--- src/rtl/field_reader_if.sv ---
// Request/response handshake bundle for field_reader.
interface field_reader_if #(
  parameter int SELW = 1,
  parameter int OFFW = 8,
  parameter int ACCW = 16
);
  logic            req_valid;
  logic            req_ready;
  logic            req_sweep;
  logic [SELW-1:0] req_sel;
  logic [OFFW-1:0] req_off;
  logic [OFFW-1:0] req_end;
  logic            rsp_valid;
  logic            rsp_ready;
  logic [ACCW-1:0] rsp_data;
  logic            rsp_oob;

  modport master (
    output req_valid, req_sweep, req_sel,
    output req_off, req_end, rsp_ready,
    input  req_ready, rsp_valid,
    input  rsp_data, rsp_oob
  );

  modport slave (
    input  req_valid, req_sweep, req_sel,
    input  req_off, req_end, rsp_ready,
    output req_ready, rsp_valid,
    output rsp_data, rsp_oob
  );
endinterface

--- src/rtl/field_reader.sv ---
// Banked part-select reader with a multi-cycle field-sum sweep.
// FIELD_READER_SAT_EN makes the sweep accumulator saturate.
module field_reader #(
  parameter int NWORDS = 2,
  parameter int WIDTH  = 32,
  parameter int FW     = 8,
  parameter int OFFW   = 8,
  parameter int ACCW   = 16,
  localparam int SELW  = (NWORDS > 1) ? $clog2(NWORDS) : 1
) (
  input  logic              clk,
  input  logic              rst,
  input  logic              wr_en,
  input  logic [SELW-1:0]   wr_sel,
  input  logic [WIDTH-1:0]  wr_data,
  field_reader_if.slave     bus,
  output logic              busy
);

  localparam int IW = (WIDTH > 1) ? $clog2(WIDTH) : 1;
  localparam logic signed [OFFW+1:0] LIM = (OFFW+2)'(WIDTH);

  typedef enum logic [1:0] {IDLE, SWEEP, RESP} state_t;

  state_t            state;
  logic [WIDTH-1:0]  bank [NWORDS];
  logic [SELW-1:0]   sel_q;
  logic [OFFW:0]     cur;
  logic [OFFW:0]     end_q;
  logic [ACCW-1:0]   acc;
  logic              oob_q;

  logic [SELW-1:0]          f_sel;
  logic signed [OFFW+1:0]   f_off;
  logic signed [OFFW+1:0]   pos;
  logic [WIDTH-1:0]         word;
  logic                     hit;
  logic [FW-1:0]            fld;
  logic                     f_oob;
  logic [ACCW:0]            sum;
  logic [ACCW-1:0]          acc_nx;
  logic [OFFW:0]            cur_nx;
  logic                     empty;

  always_comb begin
    f_sel = (state == IDLE) ? bus.req_sel : sel_q;
    f_off = (state == IDLE)
          ? {{2{bus.req_off[OFFW-1]}}, bus.req_off}
          : {cur[OFFW], cur};
    word = '0;
    hit  = 1'b0;
    for (int i = 0; i < NWORDS; i++) begin
      if (f_sel == SELW'(i)) begin
        word = bank[i];
        hit  = 1'b1;
      end
    end
    // offsets are widened by two bits so off+k can never wrap
    fld   = '0;
    f_oob = 1'b0;
    pos   = '0;
    for (int k = 0; k < FW; k++) begin
      pos = f_off + (OFFW+2)'(k);
      if (hit && !pos[OFFW+1] && pos < LIM)
        fld[k] = word[pos[IW-1:0]];
      else
        f_oob = 1'b1;
    end
  end

  always_comb begin
    sum = {1'b0, acc} + (ACCW+1)'(fld);
`ifdef FIELD_READER_SAT_EN
    acc_nx = sum[ACCW] ? '1 : sum[ACCW-1:0];
`else
    acc_nx = sum[ACCW-1:0];
`endif
    cur_nx = cur + (OFFW+1)'(1);
    empty  = $signed(bus.req_end) <= $signed(bus.req_off);
  end

  always_ff @(posedge clk) begin
    for (int i = 0; i < NWORDS; i++) begin
      if (rst)
        bank[i] <= '0;
      else if (wr_en && wr_sel == SELW'(i))
        bank[i] <= wr_data;
    end
  end

  always_ff @(posedge clk) begin
    if (rst) begin
      state         <= IDLE;
      bus.req_ready <= 1'b1;
      bus.rsp_valid <= 1'b0;
      bus.rsp_data  <= '0;
      bus.rsp_oob   <= 1'b0;
      busy          <= 1'b0;
      sel_q         <= '0;
      cur           <= '0;
      end_q         <= '0;
      acc           <= '0;
      oob_q         <= 1'b0;
    end else begin
      unique case (state)
        IDLE: begin
          if (bus.req_valid) begin
            sel_q         <= bus.req_sel;
            cur           <= {bus.req_off[OFFW-1], bus.req_off};
            end_q         <= {bus.req_end[OFFW-1], bus.req_end};
            acc           <= '0;
            oob_q         <= 1'b0;
            bus.req_ready <= 1'b0;
            busy          <= 1'b1;
            if (!bus.req_sweep) begin
              state         <= RESP;
              bus.rsp_valid <= 1'b1;
              bus.rsp_data  <= ACCW'(fld);
              bus.rsp_oob   <= f_oob;
            end else if (empty) begin
              state         <= RESP;
              bus.rsp_valid <= 1'b1;
              bus.rsp_data  <= '0;
              bus.rsp_oob   <= 1'b0;
            end else begin
              state <= SWEEP;
            end
          end
        end
        SWEEP: begin
          acc   <= acc_nx;
          oob_q <= oob_q | f_oob;
          cur   <= cur_nx;
          if (cur_nx == end_q) begin
            state         <= RESP;
            bus.rsp_valid <= 1'b1;
            bus.rsp_data  <= acc_nx;
            bus.rsp_oob   <= oob_q | f_oob;
          end
        end
        RESP: begin
          if (bus.rsp_ready) begin
            state         <= IDLE;
            bus.rsp_valid <= 1'b0;
            bus.req_ready <= 1'b1;
            busy          <= 1'b0;
          end
        end
        default: state <= IDLE;
      endcase
    end
  end

endmodule

--- src/flat_wrapper.sv ---
// flat-port wrapper written by rule: the top's interface ports become plain ports
module field_reader_flat 
#(
  parameter int NWORDS = 2,
  parameter int WIDTH  = 32,
  parameter int FW     = 8,
  parameter int OFFW   = 8,
  parameter int ACCW   = 16,
  localparam int SELW  = (NWORDS > 1) ? $clog2(NWORDS) : 1
)
  (clk, rst, wr_en, wr_sel, wr_data, busy, bus_req_valid, bus_req_sweep, bus_req_sel, bus_req_off, bus_req_end, bus_rsp_ready, bus_req_ready, bus_rsp_valid, bus_rsp_data, bus_rsp_oob);
  field_reader_if #(.SELW(1), .OFFW(OFFW), .ACCW(ACCW)) bus_i ();
  input  logic clk;
  input  logic rst;
  input  logic wr_en;
  input  logic [SELW-1:0] wr_sel;
  input  logic [WIDTH-1:0] wr_data;
  output logic busy;
  input wire logic [$bits(bus_i.req_valid)-1:0] bus_req_valid;
  input wire logic [$bits(bus_i.req_sweep)-1:0] bus_req_sweep;
  input wire logic [$bits(bus_i.req_sel)-1:0] bus_req_sel;
  input wire logic [$bits(bus_i.req_off)-1:0] bus_req_off;
  input wire logic [$bits(bus_i.req_end)-1:0] bus_req_end;
  input wire logic [$bits(bus_i.rsp_ready)-1:0] bus_rsp_ready;
  output wire logic [$bits(bus_i.req_ready)-1:0] bus_req_ready;
  output wire logic [$bits(bus_i.rsp_valid)-1:0] bus_rsp_valid;
  output wire logic [$bits(bus_i.rsp_data)-1:0] bus_rsp_data;
  output wire logic [$bits(bus_i.rsp_oob)-1:0] bus_rsp_oob;
  assign bus_i.req_valid = bus_req_valid;
  assign bus_i.req_sweep = bus_req_sweep;
  assign bus_i.req_sel = bus_req_sel;
  assign bus_i.req_off = bus_req_off;
  assign bus_i.req_end = bus_req_end;
  assign bus_i.rsp_ready = bus_rsp_ready;
  assign bus_req_ready = bus_i.req_ready;
  assign bus_rsp_valid = bus_i.rsp_valid;
  assign bus_rsp_data = bus_i.rsp_data;
  assign bus_rsp_oob = bus_i.rsp_oob;
  field_reader #(.NWORDS(NWORDS), .WIDTH(WIDTH), .FW(FW), .OFFW(OFFW), .ACCW(ACCW)) u_core (.clk(clk), .rst(rst), .wr_en(wr_en), .wr_sel(wr_sel), .wr_data(wr_data), .bus(bus_i), .busy(busy));
endmodule
--- config.mk ---
export PLATFORM = ihp-sg13g2
export DESIGN_NAME = field_reader_flat
export DESIGN_NICKNAME = d
export VERILOG_FILES = /design/src/rtl/field_reader_if.sv /design/src/rtl/field_reader.sv /design/src/flat_wrapper.sv
export SDC_FILE = /design/constraint.sdc
export NUM_CORES = 1
export LEC_CHECK = 0
export ABC_AREA = 1
export BUFFER_PORTS_ARGS = -buffer_cell sg13g2_buf_2
export CAP_MARGIN = 20
export CORE_ASPECT_RATIO = 0.5
export CORE_UTILIZATION = 45
export DETAILED_ROUTE_END_ITERATION = 8
export GPL_TIMING_DRIVEN = 0
export PLACE_DENSITY = 0.69
export SKIP_LAST_GASP = 1
export SLEW_MARGIN = 20
export SYNTH_ARGS = -nofsm -noshare
export SYNTH_HDL_FRONTEND = slang
export SYNTH_SLANG_ARGS = --single-unit
--- constraint.sdc ---
create_clock -name clk -period 4.8 [get_ports clk]
set_input_delay 0.48 -clock clk [delete_from_list [all_inputs] [get_ports clk]]
set_output_delay 0.48 -clock clk [all_outputs]
set_load 0.01 [all_outputs]
# == Yosys cells after proc, flatten, opt, wreduce, memory -nomap -nowiden ==
# Memories as Yosys holds them, arrays and structs flattened.
# Cells that the tools add are included.
# classes
n_eq_ne,7
bitwise,4
n_reduce_logical,28
n_addsub,9
n_mux,77
n_lt_le_gt_ge,17
# op_table
operator,n
$mux W32,3
$lt A10 B7 Y1 const B,8
$mux W16,5
$pmux W16 S2,2
$lt A5 B6 Y1 const B,8
$mux W1,45
$add A10 B4 Y10 const B,4
$bmux W1 S5,8
$add A10 B3 Y10 const B,2
$pmux W9 S2,1
$add A16 B8 Y16,1
$add A10 B2 Y10 const B,1
$logic_and A1 B1 Y1,10
$mux W10,1
$mux W2,5
$add A9 B1 Y9 const B,1
$eq A9 B9 Y1,1
$mux W9,1
$le A8 B8 Y1,1
$logic_not A1 Y1,8
$pmux W1 S2,4
$pmux W2 S3,1
$reduce_and A3 Y1,2
$reduce_and A5 Y1,1
13 further kinds,18
# word_totals
output_inout_bits,20
register_bits,57
inputBits,56
wordCells,154
ramBits,64
n_memories,1
# mem_list
memory,depth,word_bits,rd,rd_clocked_by_memory_dff,write_ports,line,text
u_core.bank,2,32,2,0,2,field_reader.sv:26,logic [WIDTH-1:0] bank [NWORDS];

# == Depth between registers and ports, before layout ==
# Gate-level depths: netlist of run 1.
# depth
depth_word,15
mapped_depth,33
ltp_nobuf,30

# == Worst setup path before layout of run 1 ==
# OpenSTA, ideal clock, no wires.
# synth_timing
path_type,input-to-reg
start,input bus_req_off[1]
end,register u_core.acc[15]
required_ns,4.674
setup_time_ns,0.126
path_stages,27
arrival_ns,2.680
n_path_buf,2
path_slack_ns,1.994
cell_sequence,inv_1 > nand2_1 > o21ai_1 > buf_4 > xnor2_1 > buf_8 > nand3_1 > nand3_1 > nand3_1 > nand3_1 > nor2b_2 > nor2b_2 > o21ai_1 > nand2_2 > nand2_2 > nand2_2 > nand2_2 > nand2_2 > nand2_2 > nand3_1 > nand2_2 > nand3_1 > nor3_2 > nand2_2 > nand2_2 > nand3_1 > a21oi_1
# synth_via
elab_chain_len,7
elab_cells_between_ends,57
classes_between,add/sub: 8; order compare: 8; mux: 26; reduce/logical: 15
# synth_rtl
element,line,text
start: declaration,flat_wrapper.sv:22,input wire logic [$bits(bus_i.req_off)-1:0] bus_req_off;
$mux W10 (*),field_reader.sv:48,"? {{2{bus.req_off[OFFW-1]}}, bus.req_off}"
"$add A10 B2 Y10, or another cell as far along",field_reader.sv:63,pos = f_off + (OFFW+2)'(k);
"$lt A10 B7 Y1, or another cell as far along",field_reader.sv:64,if (hit && !pos[OFFW+1] && pos < LIM)
$logic_and A1 B1 Y1 / $mux W1 (equally long branches),"field_reader.sv:64, field_reader.sv:65",
$mux W1,field_reader.sv:64,
$add A16 B8 Y16 (*),field_reader.sv:72,"sum = {1'b0, acc} + (ACCW+1)'(fld);"
$pmux W16 S2 (*),field_reader.sv:105,unique case (state)
end signal: assignment,field_reader.sv:131,acc <= acc_nx;
end: declaration,field_reader.sv:30,logic [ACCW-1:0] acc;
# Mark *: on every way between the ends. The rest lies on a longest branch, timed or not. The select of a mux whose other input is x is not followed.
# A chain may end at the register's enable or synchronous reset.

# == Worst setup path after layout of run 1 ==
# layout_timing
start,register u_core.state[0]
end,register u_core.acc[15]
# layout_via
elab_chain_len,8
elab_cells_between_ends,65
classes_between,add/sub: 8; order compare: 8; eq/ne: 2; mux: 28; reduce/logical: 19
# layout_rtl
element,line,text
start: declaration,field_reader.sv:25,state_t state;
start signal: assignment,field_reader.sv:93,state <= IDLE;
start signal: assignment,field_reader.sv:116,state <= RESP;
start signal: assignment,field_reader.sv:121,state <= RESP;
$logic_not A2 Y1,"field_reader.sv:46, field_reader.sv:47, field_reader.sv:105",
$mux W10 / $mux W1 (equally long branches),"field_reader.sv:48, field_reader.sv:46",
"$add A10 B2 Y10, or another cell as far along",field_reader.sv:63,
"$lt A10 B7 Y1, or another cell as far along",field_reader.sv:64,
$logic_and A1 B1 Y1 / $mux W1 (equally long branches),"field_reader.sv:64, field_reader.sv:65",
$mux W1,field_reader.sv:64,
$add A16 B8 Y16,field_reader.sv:72,
$pmux W16 S2,field_reader.sv:105,
# Several ways; a longest one is shown, not always the timed one. The select of a mux whose other input is x is not followed.

==> results.json, run 1 <==
{
  "status": "finished with violations",
  "violations": "max-fanout violations",
  "yosys_warnings": 1,
  "period_needed_ns": 4.014,
  "rows": 33,
  "dr_total_vias": 8534,
  "clock_sinks": 121,
  "drive_gt1_share_pct": 13.15,
  "fin_crit_sh_pct": 83.62,
  "grt_max_degree": 17,
  "max_clock_freq_ghz": 0.2491,
  "antenna_found_initial": 0,
  "number_of_clock_buffers_inserted_by_tritoncts": 49,
  "clock_tree.root_cell": "sg13g2_buf_8",
  "post_cts.resized_instances": 0,
  "post-cts-setup-buffers": 0,
  "timing.critical_path.fanout_max": 8,
  "clkTransAtPathRegs_ns": 0.03,
  "clock_tree_from_tritoncts": "done",
  "pins_over_their_fanout_limit": 1,
  "synth_cell_type_count": 34,
  "post_drt_wl_per_cell_um": 24.09,
  "synth.cells.most_frequent": "262 x sg13g2_nand2_1, 149 x sg13g2_nand3_1, 147 x sg13g2_o21ai_1",
  "numPortBuffers": 74,
  "synth.cell_area_sq_um": 14890,
  "hold_viol_final": 0,
  "die_height_um": 163.6,
  "design.die.area_sq_um": 47830,
  "track_usage_pct": 9.871,
  "syn-instance-count": 1171,
  "crit_type": "flop to flop",
  "initial_core_util_pct": 46.50,
  "timing.final.setup_violations": 0,
  "worst_setup_path_start_kind": "flop",
  "worst_ir_drop_vdd_mv": 10.30,
  "routed_wirelength_um": 35530,
  "startpoint": "u_core.state[0]",
  "overflow": 0,
  "placeableCoreArea_sq_um": 32030,
  "num-nets-final": 1526,
  "die_w_um": 292.3,
  "critPathArrivalTime_ns": 4.25,
  "antenna_cells_inserted": 0,
  "reg2reg_from": "u_core.state[0]",
  "cts-hold-fix-buffers": 0,
  "switching_power_mw": 1.294,
  "io_pins": 76,
  "cellInternalPower_mw": 2.982,
  "detail_route.first_pass.iterations": 5,
  "clockPowerShare_pct": 32.7,
  "detail_route.vias_per_cell": 5.786,
  "clock_skew_ns": 0.005780,
  "post-synth-top-count-cell": "sg13g2_nand2_1",
  "hold_path_class": "input pin to flop",
  "number_of_global_route_vias_before_repair": 8658,
  "drt_iter0_drc": 430,
  "power.density_nw_per_um2": 232.8,
  "whs_ns": 0.2745,
  "synthDominantAreaCellType": "sg13g2_dfrbpq_1",
  "family_of_cells_with_the_greatest_summed_delay_on_the_critical_path": "simple AND/OR/NAND/NOR gates",
  "fin_tns_setup_ns": 0,
  "detailed_place_hpwl_um": 28320,
  "syn-mean-instance-area_sq_um": 12.72,
  "slew_headroom_pct": 82.50,
  "clock_path_buffers": 3,
  "leakagePower_nw": 950.5,
  "dp_cells": 1419,
  "setup_repair_after_global_routing_missed_its_margin": "false",
  "insertion_delay_ns": 0.37,
  "post_layout_nonfiller_instances": 1475,
  "timing.critical_path.to_type": "flop",
  "hold_start": "wr_data[3]",
  "ys_seq_area_share_pct": 39.80,
  "worst_ep_required_time_ns": 5.04,
  "drc": 0,
  "finalMaxSlewViolations": 0,
  "power_frac_seq_pct": 35.9,
  "area.growth.synth_to_final_pct": 23.34,
  "gpl.final_weighted_congestion": 0.4929,
  "wire_length_of_the_first_global_routing_pass_um": 55110,
  "maximum_cell_stage_delay_along_the_critical_path_ns": 0.22,
  "synth_top_cell_area_share_pct": 39.80,
  "critPathMostFrequentCell": "sg13g2_nand2_2",
  "max-cap-violations": 0,
  "worst_path_max_delay_cell": "sg13g2_o21ai_1",
  "synth-main-ff-cell": "sg13g2_dfrbpq_1",
  "tightest_slew_ns": 0.4388,
  "swShare_pct": 30.25,
  "worst-path-buf-inv": 8,
  "nWellTaps": 0,
  "route.antenna.remaining_nets": 0,
  "htreeDepth": 5,
  "ys_top_cells_by_area": "sg13g2_dfrbpq_1 40%, sg13g2_nand2_1 13%, sg13g2_nand3_1 9.1%, sg13g2_o21ai_1 9.0%, sg13g2_a21oi_1 6.4%",
  "comb_power_share_pct": 31.4,
  "ys_seq_elements": 121
}
## logic make-up (layout without fill, tap and decap cells)
kind of cell	Yosys count	after routing	synth area share [%]
compound gates	271	271	17.03
xor+xnor	22	22	2.144
buf+inv	194	378	10.05
flops	121	121	39.80
other cells	1	121	0.04873
simple gates	562	562	30.93
## worst min-delay path, delay by kind of cell
kind,cells,cell delay [ns]
buffers and inverters,1,0.06
and+or+nand+nor,1,0.04
AOI/OAI and AO/OA,1,0.04
## sequential cells by signal, indices dropped and copies added, names as in the netlist
| register | flops |
|---|---|
| u_core.bank | 64 |
| u_core.acc | 16 |
| u_core.bus.rsp_data | 16 |
| u_core.cur | 9 |
| u_core.end_q | 8 |
| u_core.state | 2 |
| u_core.bus.req_ready | 1 |
| u_core.bus.rsp_oob | 1 |
| u_core.bus.rsp_valid | 1 |
| u_core.busy | 1 |
| u_core.oob_q | 1 |
| u_core.sel_q | 1 |
## layer usage
layer	routed length, um	vias to the layer above	global-route usage, %
Metal1	-	4417	-
Metal2	17450	3875	22.95
Metal3	16730	235	17.01
Metal4	1249	7	0.1569
Metal5	100	-	0
## worst paths after layout
path	endpoint	depth (start not counted)	slack [ns]
hold reg to reg	u_core.bank[0][19]	2	0.30
setup reg to reg	u_core.acc[15]	33	0.79
hold / removal	u_core.bank[1][3]	3	0.27
setup / recovery	u_core.acc[15]	33	0.79
## power by group through the flow
stage | clock (mW) | sequential [mW] | combinational (mW)
2_1_floorplan | 0 | 1.54 | 0.915
3_3_place_gp | 0 | 1.54 | 1.23
3_5_place_dp | 0 | 1.54 | 1.30
4_1_cts | 1.41 | 1.53 | 1.31
5_1_grt | 1.47 | 1.54 | 1.47
6_report | 1.40 | 1.53 | 1.34
## cell type report
class | count | area [sq um]
Sequential cell | 121 | 5928
Fill cell | 1836 | 13660
Tie cell | 121 | 878.2
Multi-Input combinational cell | 855 | 7463
Clock inverter | 7 | 38.10
Clock buffer | 49 | 1504
Inverter | 136 | 762.0
Buffer | 58 | 734.8
Timing Repair Buffer | 128 | 1063
## through the flow
step / worst slack, ns / instance area, sq um / utilization [%] / power, mW
global placement: 1.359 / 16440 / 51.31 / 2.772
detailed placement: 0.8625 / 16830 / 52.53 / 2.849
finish: 0.7862 / 18370 / 57.35 / 4.277
floorplan: 1.994 / 15770 / - / 2.456
global route: 0.4009 / 18370 / 57.35 / 4.481
CTS: 0.8385 / 18370 / 57.35 / 4.261
## cell usage in the layout, fill, tap and decap left out, drive strengths merged
master,n
a21o,8
tiehi,121
nand2b,22
buf,235
nor2,73
nor4,4
dfrbpq,121
a221oi,5
nor3,5
nor2b,9
nand4,1
inv,143
a22oi,3
and3,1
xor2,1
nand3,149
a21oi,108
nand2,281
xnor2,21
nand3b,6
o21ai,147
and2,11
Power figures use the tool's default switching activity.
==> inputs of run 2 (changes only) <==
PLACE_DENSITY = 0.71   (was 0.69)
clock period = 3.3 ns   (was 4.8 ns; I/O delays follow)
==> results.json, run 2 (same netlist as run 1, synthesis figures left out) <==
{
  "status": "finished with violations",
  "violations": "max-fanout violations",
  "swShare_pct": 30.23,
  "rows": 33,
  "timing.critical_path.to_type": "flop",
  "number_of_global_route_vias_before_repair": 9059,
  "grt_max_degree": 17,
  "dr_total_vias": 9003,
  "max_flop_register": "u_core.bank",
  "clkTransAtPathRegs_ns": 0.02,
  "post_layout_nonfiller_instances": 1553,
  "detailed_place_hpwl_um": 28480,
  "worst_path_max_delay_cell": "sg13g2_dfrbpq_2",
  "power_frac_seq_pct": 34.5,
  "htreeDepth": 5,
  "worst_ep_required_time_ns": 3.54,
  "period_needed_ns": 3.152,
  "post_drt_wl_per_cell_um": 23.75,
  "count_of_fill_cells_added_during_filler_insertion": 1792,
  "pins_over_their_fanout_limit": 1,
  "numPortBuffers": 74,
  "max-cap-violations": 0,
  "clockPowerShare_pct": 31.3,
  "critPathArrivalTime_ns": 3.39,
  "timing.final.setup_violations": 0,
  "area.growth.synth_to_final_pct": 29.64,
  "gpl.final_weighted_congestion": 0.5059,
  "clock_skew_ns": 0.005713,
  "slew_headroom_pct": 88.33,
  "tightest_slew_ns": 0.2926,
  "drt_iter0_drc": 635,
  "cts-hold-fix-buffers": 0,
  "nWellTaps": 0,
  "hold_path_class": "input pin to flop",
  "io_pins": 76,
  "timing.critical_path.fanout_max": 8,
  "insertion_delay_ns": 0.37,
  "dp_cells": 1419,
  "comb_power_share_pct": 34.2,
  "overflow": 0,
  "crit_type": "flop to flop",
  "largest_register_ffs": 64,
  "detail_route.vias_per_cell": 5.797,
  "area_of_the_multi_input_gates_sq_um": 7577,
  "maximum_cell_stage_delay_along_the_critical_path_ns": 0.21,
  "switching_power_mw": 1.954,
  "layout.cells.most_common": "sg13g2_nand2_1",
  "design.die.area_sq_um": 47830,
  "max_clock_freq_ghz": 0.3172,
  "fin_crit_sh_pct": 95.53,
  "detail_route.first_pass.iterations": 5,
  "initial_core_util_pct": 46.50,
  "antenna_cells_inserted": 0,
  "worst_ir_drop_vdd_mv": 20.75,
  "critPathMostFrequentCell": "sg13g2_nand2_2",
  "number_of_clock_buffers_inserted_by_tritoncts": 49,
  "track_usage_pct": 10.23,
  "reg_top3": "u_core.bank (64), u_core.acc (16), u_core.bus.rsp_data (16)",
  "clock_path_buffers": 3,
  "drive_gt1_share_pct": 15.65,
  "die_height_um": 163.6,
  "clock_tree_from_tritoncts": "done",
  "final-seq-area_sq_um": 5929,
  "drc": 0,
  "antenna_found_initial": 0,
  "mostFrequentLayoutCells": "255 x sg13g2_nand2_1, 149 x sg13g2_nand3_1, 147 x sg13g2_o21ai_1",
  "clock_tree.root_cell": "sg13g2_buf_8",
  "routed_wirelength_um": 36890,
  "placeableCoreArea_sq_um": 32030,
  "num-nets-final": 1604,
  "hold_viol_final": 0,
  "worst_setup_path_start_kind": "flop",
  "fin_tns_setup_ns": 0,
  "leakagePower_nw": 906.4,
  "wire_length_of_the_first_global_routing_pass_um": 57440,
  "power.density_nw_per_um2": 334.8,
  "clock_sinks": 121,
  "whs_ns": 0.1077,
  "route.antenna.remaining_nets": 0,
  "cellInternalPower_mw": 4.509,
  "finalMaxSlewViolations": 0,
  "die_w_um": 292.3
}
[run 2: repair_timing]
item                       in CTS  in global routing
pin swaps                      14                 40
setup endpoints to repair      21                 22
gates resized for setup        27                 48
setup buffers                  43                 46
[run 2: metal layers]
layer	vias up	track usage [%]	wire length, um	share of wire, %
Metal5	-	0.1367	222	0.60
Metal4	25	0.2122	2059	5.6
Metal3	372	16.95	16550	45
Metal2	4026	24.43	18060	49
Metal1	4580	-	-	-
[run 2: critical path: cells and delay by family (launching register included)]
| family | cells | cell delay, ns |
|---|---|---|
| buffers and inverters | 8 | 0.72 |
| flip-flops | 1 | 0.21 |
| AND/OR/NAND/NOR | 22 | 1.57 |
| AO/OA/AOI/OAI | 5 | 0.49 |
[run 2: final timing paths]
| path | from | end | slack (ns) | depth (start not counted) |
|---|---|---|---|---|
| worst max-delay path | u_core.state[0] | u_core.acc[15] | 0.15 | 35 |
| worst max register to register | u_core.state[0] | u_core.acc[15] | 0.15 | 35 |
| worst min-delay path | rst | u_core.cur[8] | 0.11 | 2 |
| worst min register to register | u_core.bank[1][13] | u_core.bank[1][13] | 0.30 | 2 |
[run 2: power by group through the flow]
stage	Combinational, mW	Clock [mW]	Sequential, mW
after floorplan	1.33	0	2.24
after global placement	1.78	0	2.24
after detailed placement	1.90	0	2.25
after CTS	1.98	2.04	2.23
after global routing	2.41	2.12	2.25
final	2.21	2.02	2.23
[run 2: through the flow]
| step | utilization [%] | power (mW) | setup WS, ns | area, sq um |
|---|---|---|---|---|
| finish | 60.28 | 6.464 | 0.1476 | 19310 |
| global route | 60.28 | 6.771 | -0.06926 | 19310 |
| CTS | 58.67 | 6.251 | 0.007816 | 18790 |
| detailed placement | 52.53 | 4.146 | -0.6591 | 16830 |
| global placement | 51.31 | 4.024 | 0.03037 | 16440 |
| floorplan | - | 3.572 | 0.5904 | 15770 |
[run 2: cell type report]
| type | count | share of cell area (%) |
|---|---|---|
| Tie cell | 121 | 4.548 |
| Sequential cell | 121 | 30.71 |
| Buffer | 56 | 3.674 |
| Multi-Input combinational cell | 855 | 39.24 |
| Clock inverter | 7 | 0.1973 |
| Timing Repair Buffer | 208 | 9.867 |
| Clock buffer | 49 | 7.790 |
| Inverter | 136 | 3.975 |
==> inputs of run 3 (changes only) <==
CORE_ASPECT_RATIO = unset   (was 0.5)
CORE_MARGIN = 18   (was unset)
==> results.json, run 3 (same netlist as run 1, synthesis figures left out) <==
{
  "clockPowerShare_pct": 31.3,
  "gpl.final_weighted_congestion": 0.5320,
  "grt_max_degree": 17,
  "insertion_delay_ns": 0.38,
  "drc": 0,
  "die_w_um": 217.9,
  "fin_crit_sh_pct": 99.05,
  "clock_tree_from_tritoncts": "done",
  "max_flop_register": "u_core.bank",
  "comb_power_share_pct": 34.1,
  "hold_viol_final": 0,
  "switching_power_mw": 1.943,
  "clock_skew_ns": 0.02220,
  "hold_path_class": "input pin to flop",
  "initial_core_util_pct": 46.21,
  "antenna_cells_inserted": 0,
  "tightest_slew_ns": 0.3814,
  "power_frac_seq_pct": 34.6,
  "max_clock_freq_ghz": 0.3059,
  "power.density_nw_per_um2": 333.3,
  "routed_wirelength_um": 37180,
  "max-cap-violations": 0,
  "top_layer_used": "Metal5",
  "mostFrequentLayoutCells": "247 x sg13g2_nand2_1, 149 x sg13g2_nand3_1, 147 x sg13g2_o21ai_1",
  "design.die.area_sq_um": 47490,
  "wire_length_of_the_first_global_routing_pass_um": 55530,
  "clock_path_buffers": 3,
  "clock_tree.root_cell": "sg13g2_buf_8",
  "cts-hold-fix-buffers": 0,
  "drt_iter0_drc": 564,
  "critPathMostFrequentCell": "sg13g2_nand2_2",
  "cellInternalPower_mw": 4.499,
  "violations": "max-fanout violations",
  "metal3WireLength_um": 16430,
  "pins_over_their_fanout_limit": 1,
  "drive_gt1_share_pct": 15.76,
  "p_total_mw": 6.443,
  "status": "finished with violations",
  "post_drt_wl_per_cell_um": 23.82,
  "worst_ep_required_time_ns": 3.55,
  "setup_repair_after_global_routing_missed_its_margin": "true",
  "swShare_pct": 30.16,
  "htreeDepth": 5,
  "nWellTaps": 0,
  "clkTransAtPathRegs_ns": 0.02,
  "number_of_global_route_vias_before_repair": 8558,
  "worst_ir_drop_vdd_mv": 10.56,
  "io_pins": 76,
  "number_of_clock_buffers_inserted_by_tritoncts": 49,
  "rows": 47,
  "reg_top3": "u_core.bank (64), u_core.acc (16), u_core.bus.rsp_data (16)",
  "metal4RoutedLength_um": 2452,
  "critPathArrivalTime_ns": 3.52,
  "crit_type": "flop to flop",
  "period_needed_ns": 3.269,
  "dr_total_vias": 9042,
  "placeableCoreArea_sq_um": 32230,
  "area.growth.synth_to_final_pct": 29.81,
  "die_height_um": 217.9,
  "slew_headroom_pct": 84.79,
  "overflow": 0,
  "metal2_length_um": 18180,
  "track_usage_pct": 10.07,
  "timing.critical_path.fanout_max": 8,
  "num-nets-final": 1612,
  "maximum_cell_stage_delay_along_the_critical_path_ns": 0.19,
  "detail_route.first_pass.iterations": 4,
  "pre_cts_worst_setup_slack_ns": -0.7822,
  "timing.critical_path.to_type": "flop",
  "finalMaxSlewViolations": 0,
  "worst_path_max_delay_cell": "sg13g2_dfrbpq_2",
  "timing.final.setup_violations": 0,
  "detail_route.vias_per_cell": 5.792,
  "route.antenna.remaining_nets": 0,
  "largest_register_ffs": 64,
  "setup_slack_ns": 0.03124,
  "leakagePower_nw": 913.7,
  "clock_sinks": 121,
  "layout.cells.most_common": "sg13g2_nand2_1",
  "numPortBuffers": 74,
  "worst_setup_path_start_kind": "flop",
  "detailed_place_hpwl_um": 28050,
  "antenna_found_initial": 0
}
## run 3: path summary, 6_finish.rpt
check                        from         endpoint  slack (ns)  depth (start not counted)
setup / recovery  u_core.state[0]   u_core.acc[13]        0.03                         34
setup reg to reg  u_core.state[0]   u_core.acc[13]        0.03                         34
hold / removal     bus_req_end[0]  u_core.end_q[0]        0.13                          3
hold reg to reg       u_core.busy      u_core.busy        0.29                          2
## run 3: cell type report
class                   count  area [sq um]
fillers                  1814         12900
clock buffers              49          1504
flip-flops and latches    121          5929
tie cells                 121         878.2
inverters                 136         762.0
plain buffers              57         711.2
multi-input cells         855          7584
repair buffers            215          1927
clock inverters             7         38.10
## run 3: timing repair
action,CTS,global route
gates resized for setup,28,46
setup endpoints to repair,24,24
pin swaps,12,39
setup buffers,48,44
## run 3: power groups by stage
stage / sequential [mW] / combinational [mW] / clock [mW]
3_3_place_gp: 2.24 / 1.80 / 0
2_1_floorplan: 2.24 / 1.33 / 0
6_report: 2.23 / 2.19 / 2.02
3_5_place_dp: 2.24 / 1.90 / 0
5_1_grt: 2.24 / 2.38 / 2.11
4_1_cts: 2.23 / 1.98 / 2.03
## run 3: per-layer routing
layer | vias to the layer above | track usage, %
Metal5 | - | 0
Metal1 | 4587 | -
Metal2 | 4035 | 24.50
Metal4 | 13 | 0.1855
Metal3 | 407 | 16.48
## run 3: metrics by stage
step / std cells / util [%] / hold WS (ns) / instance area, sq um / TNS (ns)
after floorplan: 1291 / - / 0.2765 / 15770 / 0
after CTS: 1523 / 58.39 / 0.07713 / 18820 / -0.01611
final: 1561 / 59.98 / 0.1259 / 19330 / 0
after detailed placement: 1419 / 52.21 / 0.2898 / 16830 / -11.68
after global placement: 1365 / 50.99 / 0.2875 / 16440 / -0.1775
after global routing: 1561 / 59.98 / 0.08170 / 19330 / -2.164
## run 3: worst max-delay path, delay by kind of cell, from the launching register on
kind            cells  cell delay [ns]
flops               1             0.19
simple gates       23             1.83
compound gates      3             0.29
buf+inv             8             0.83
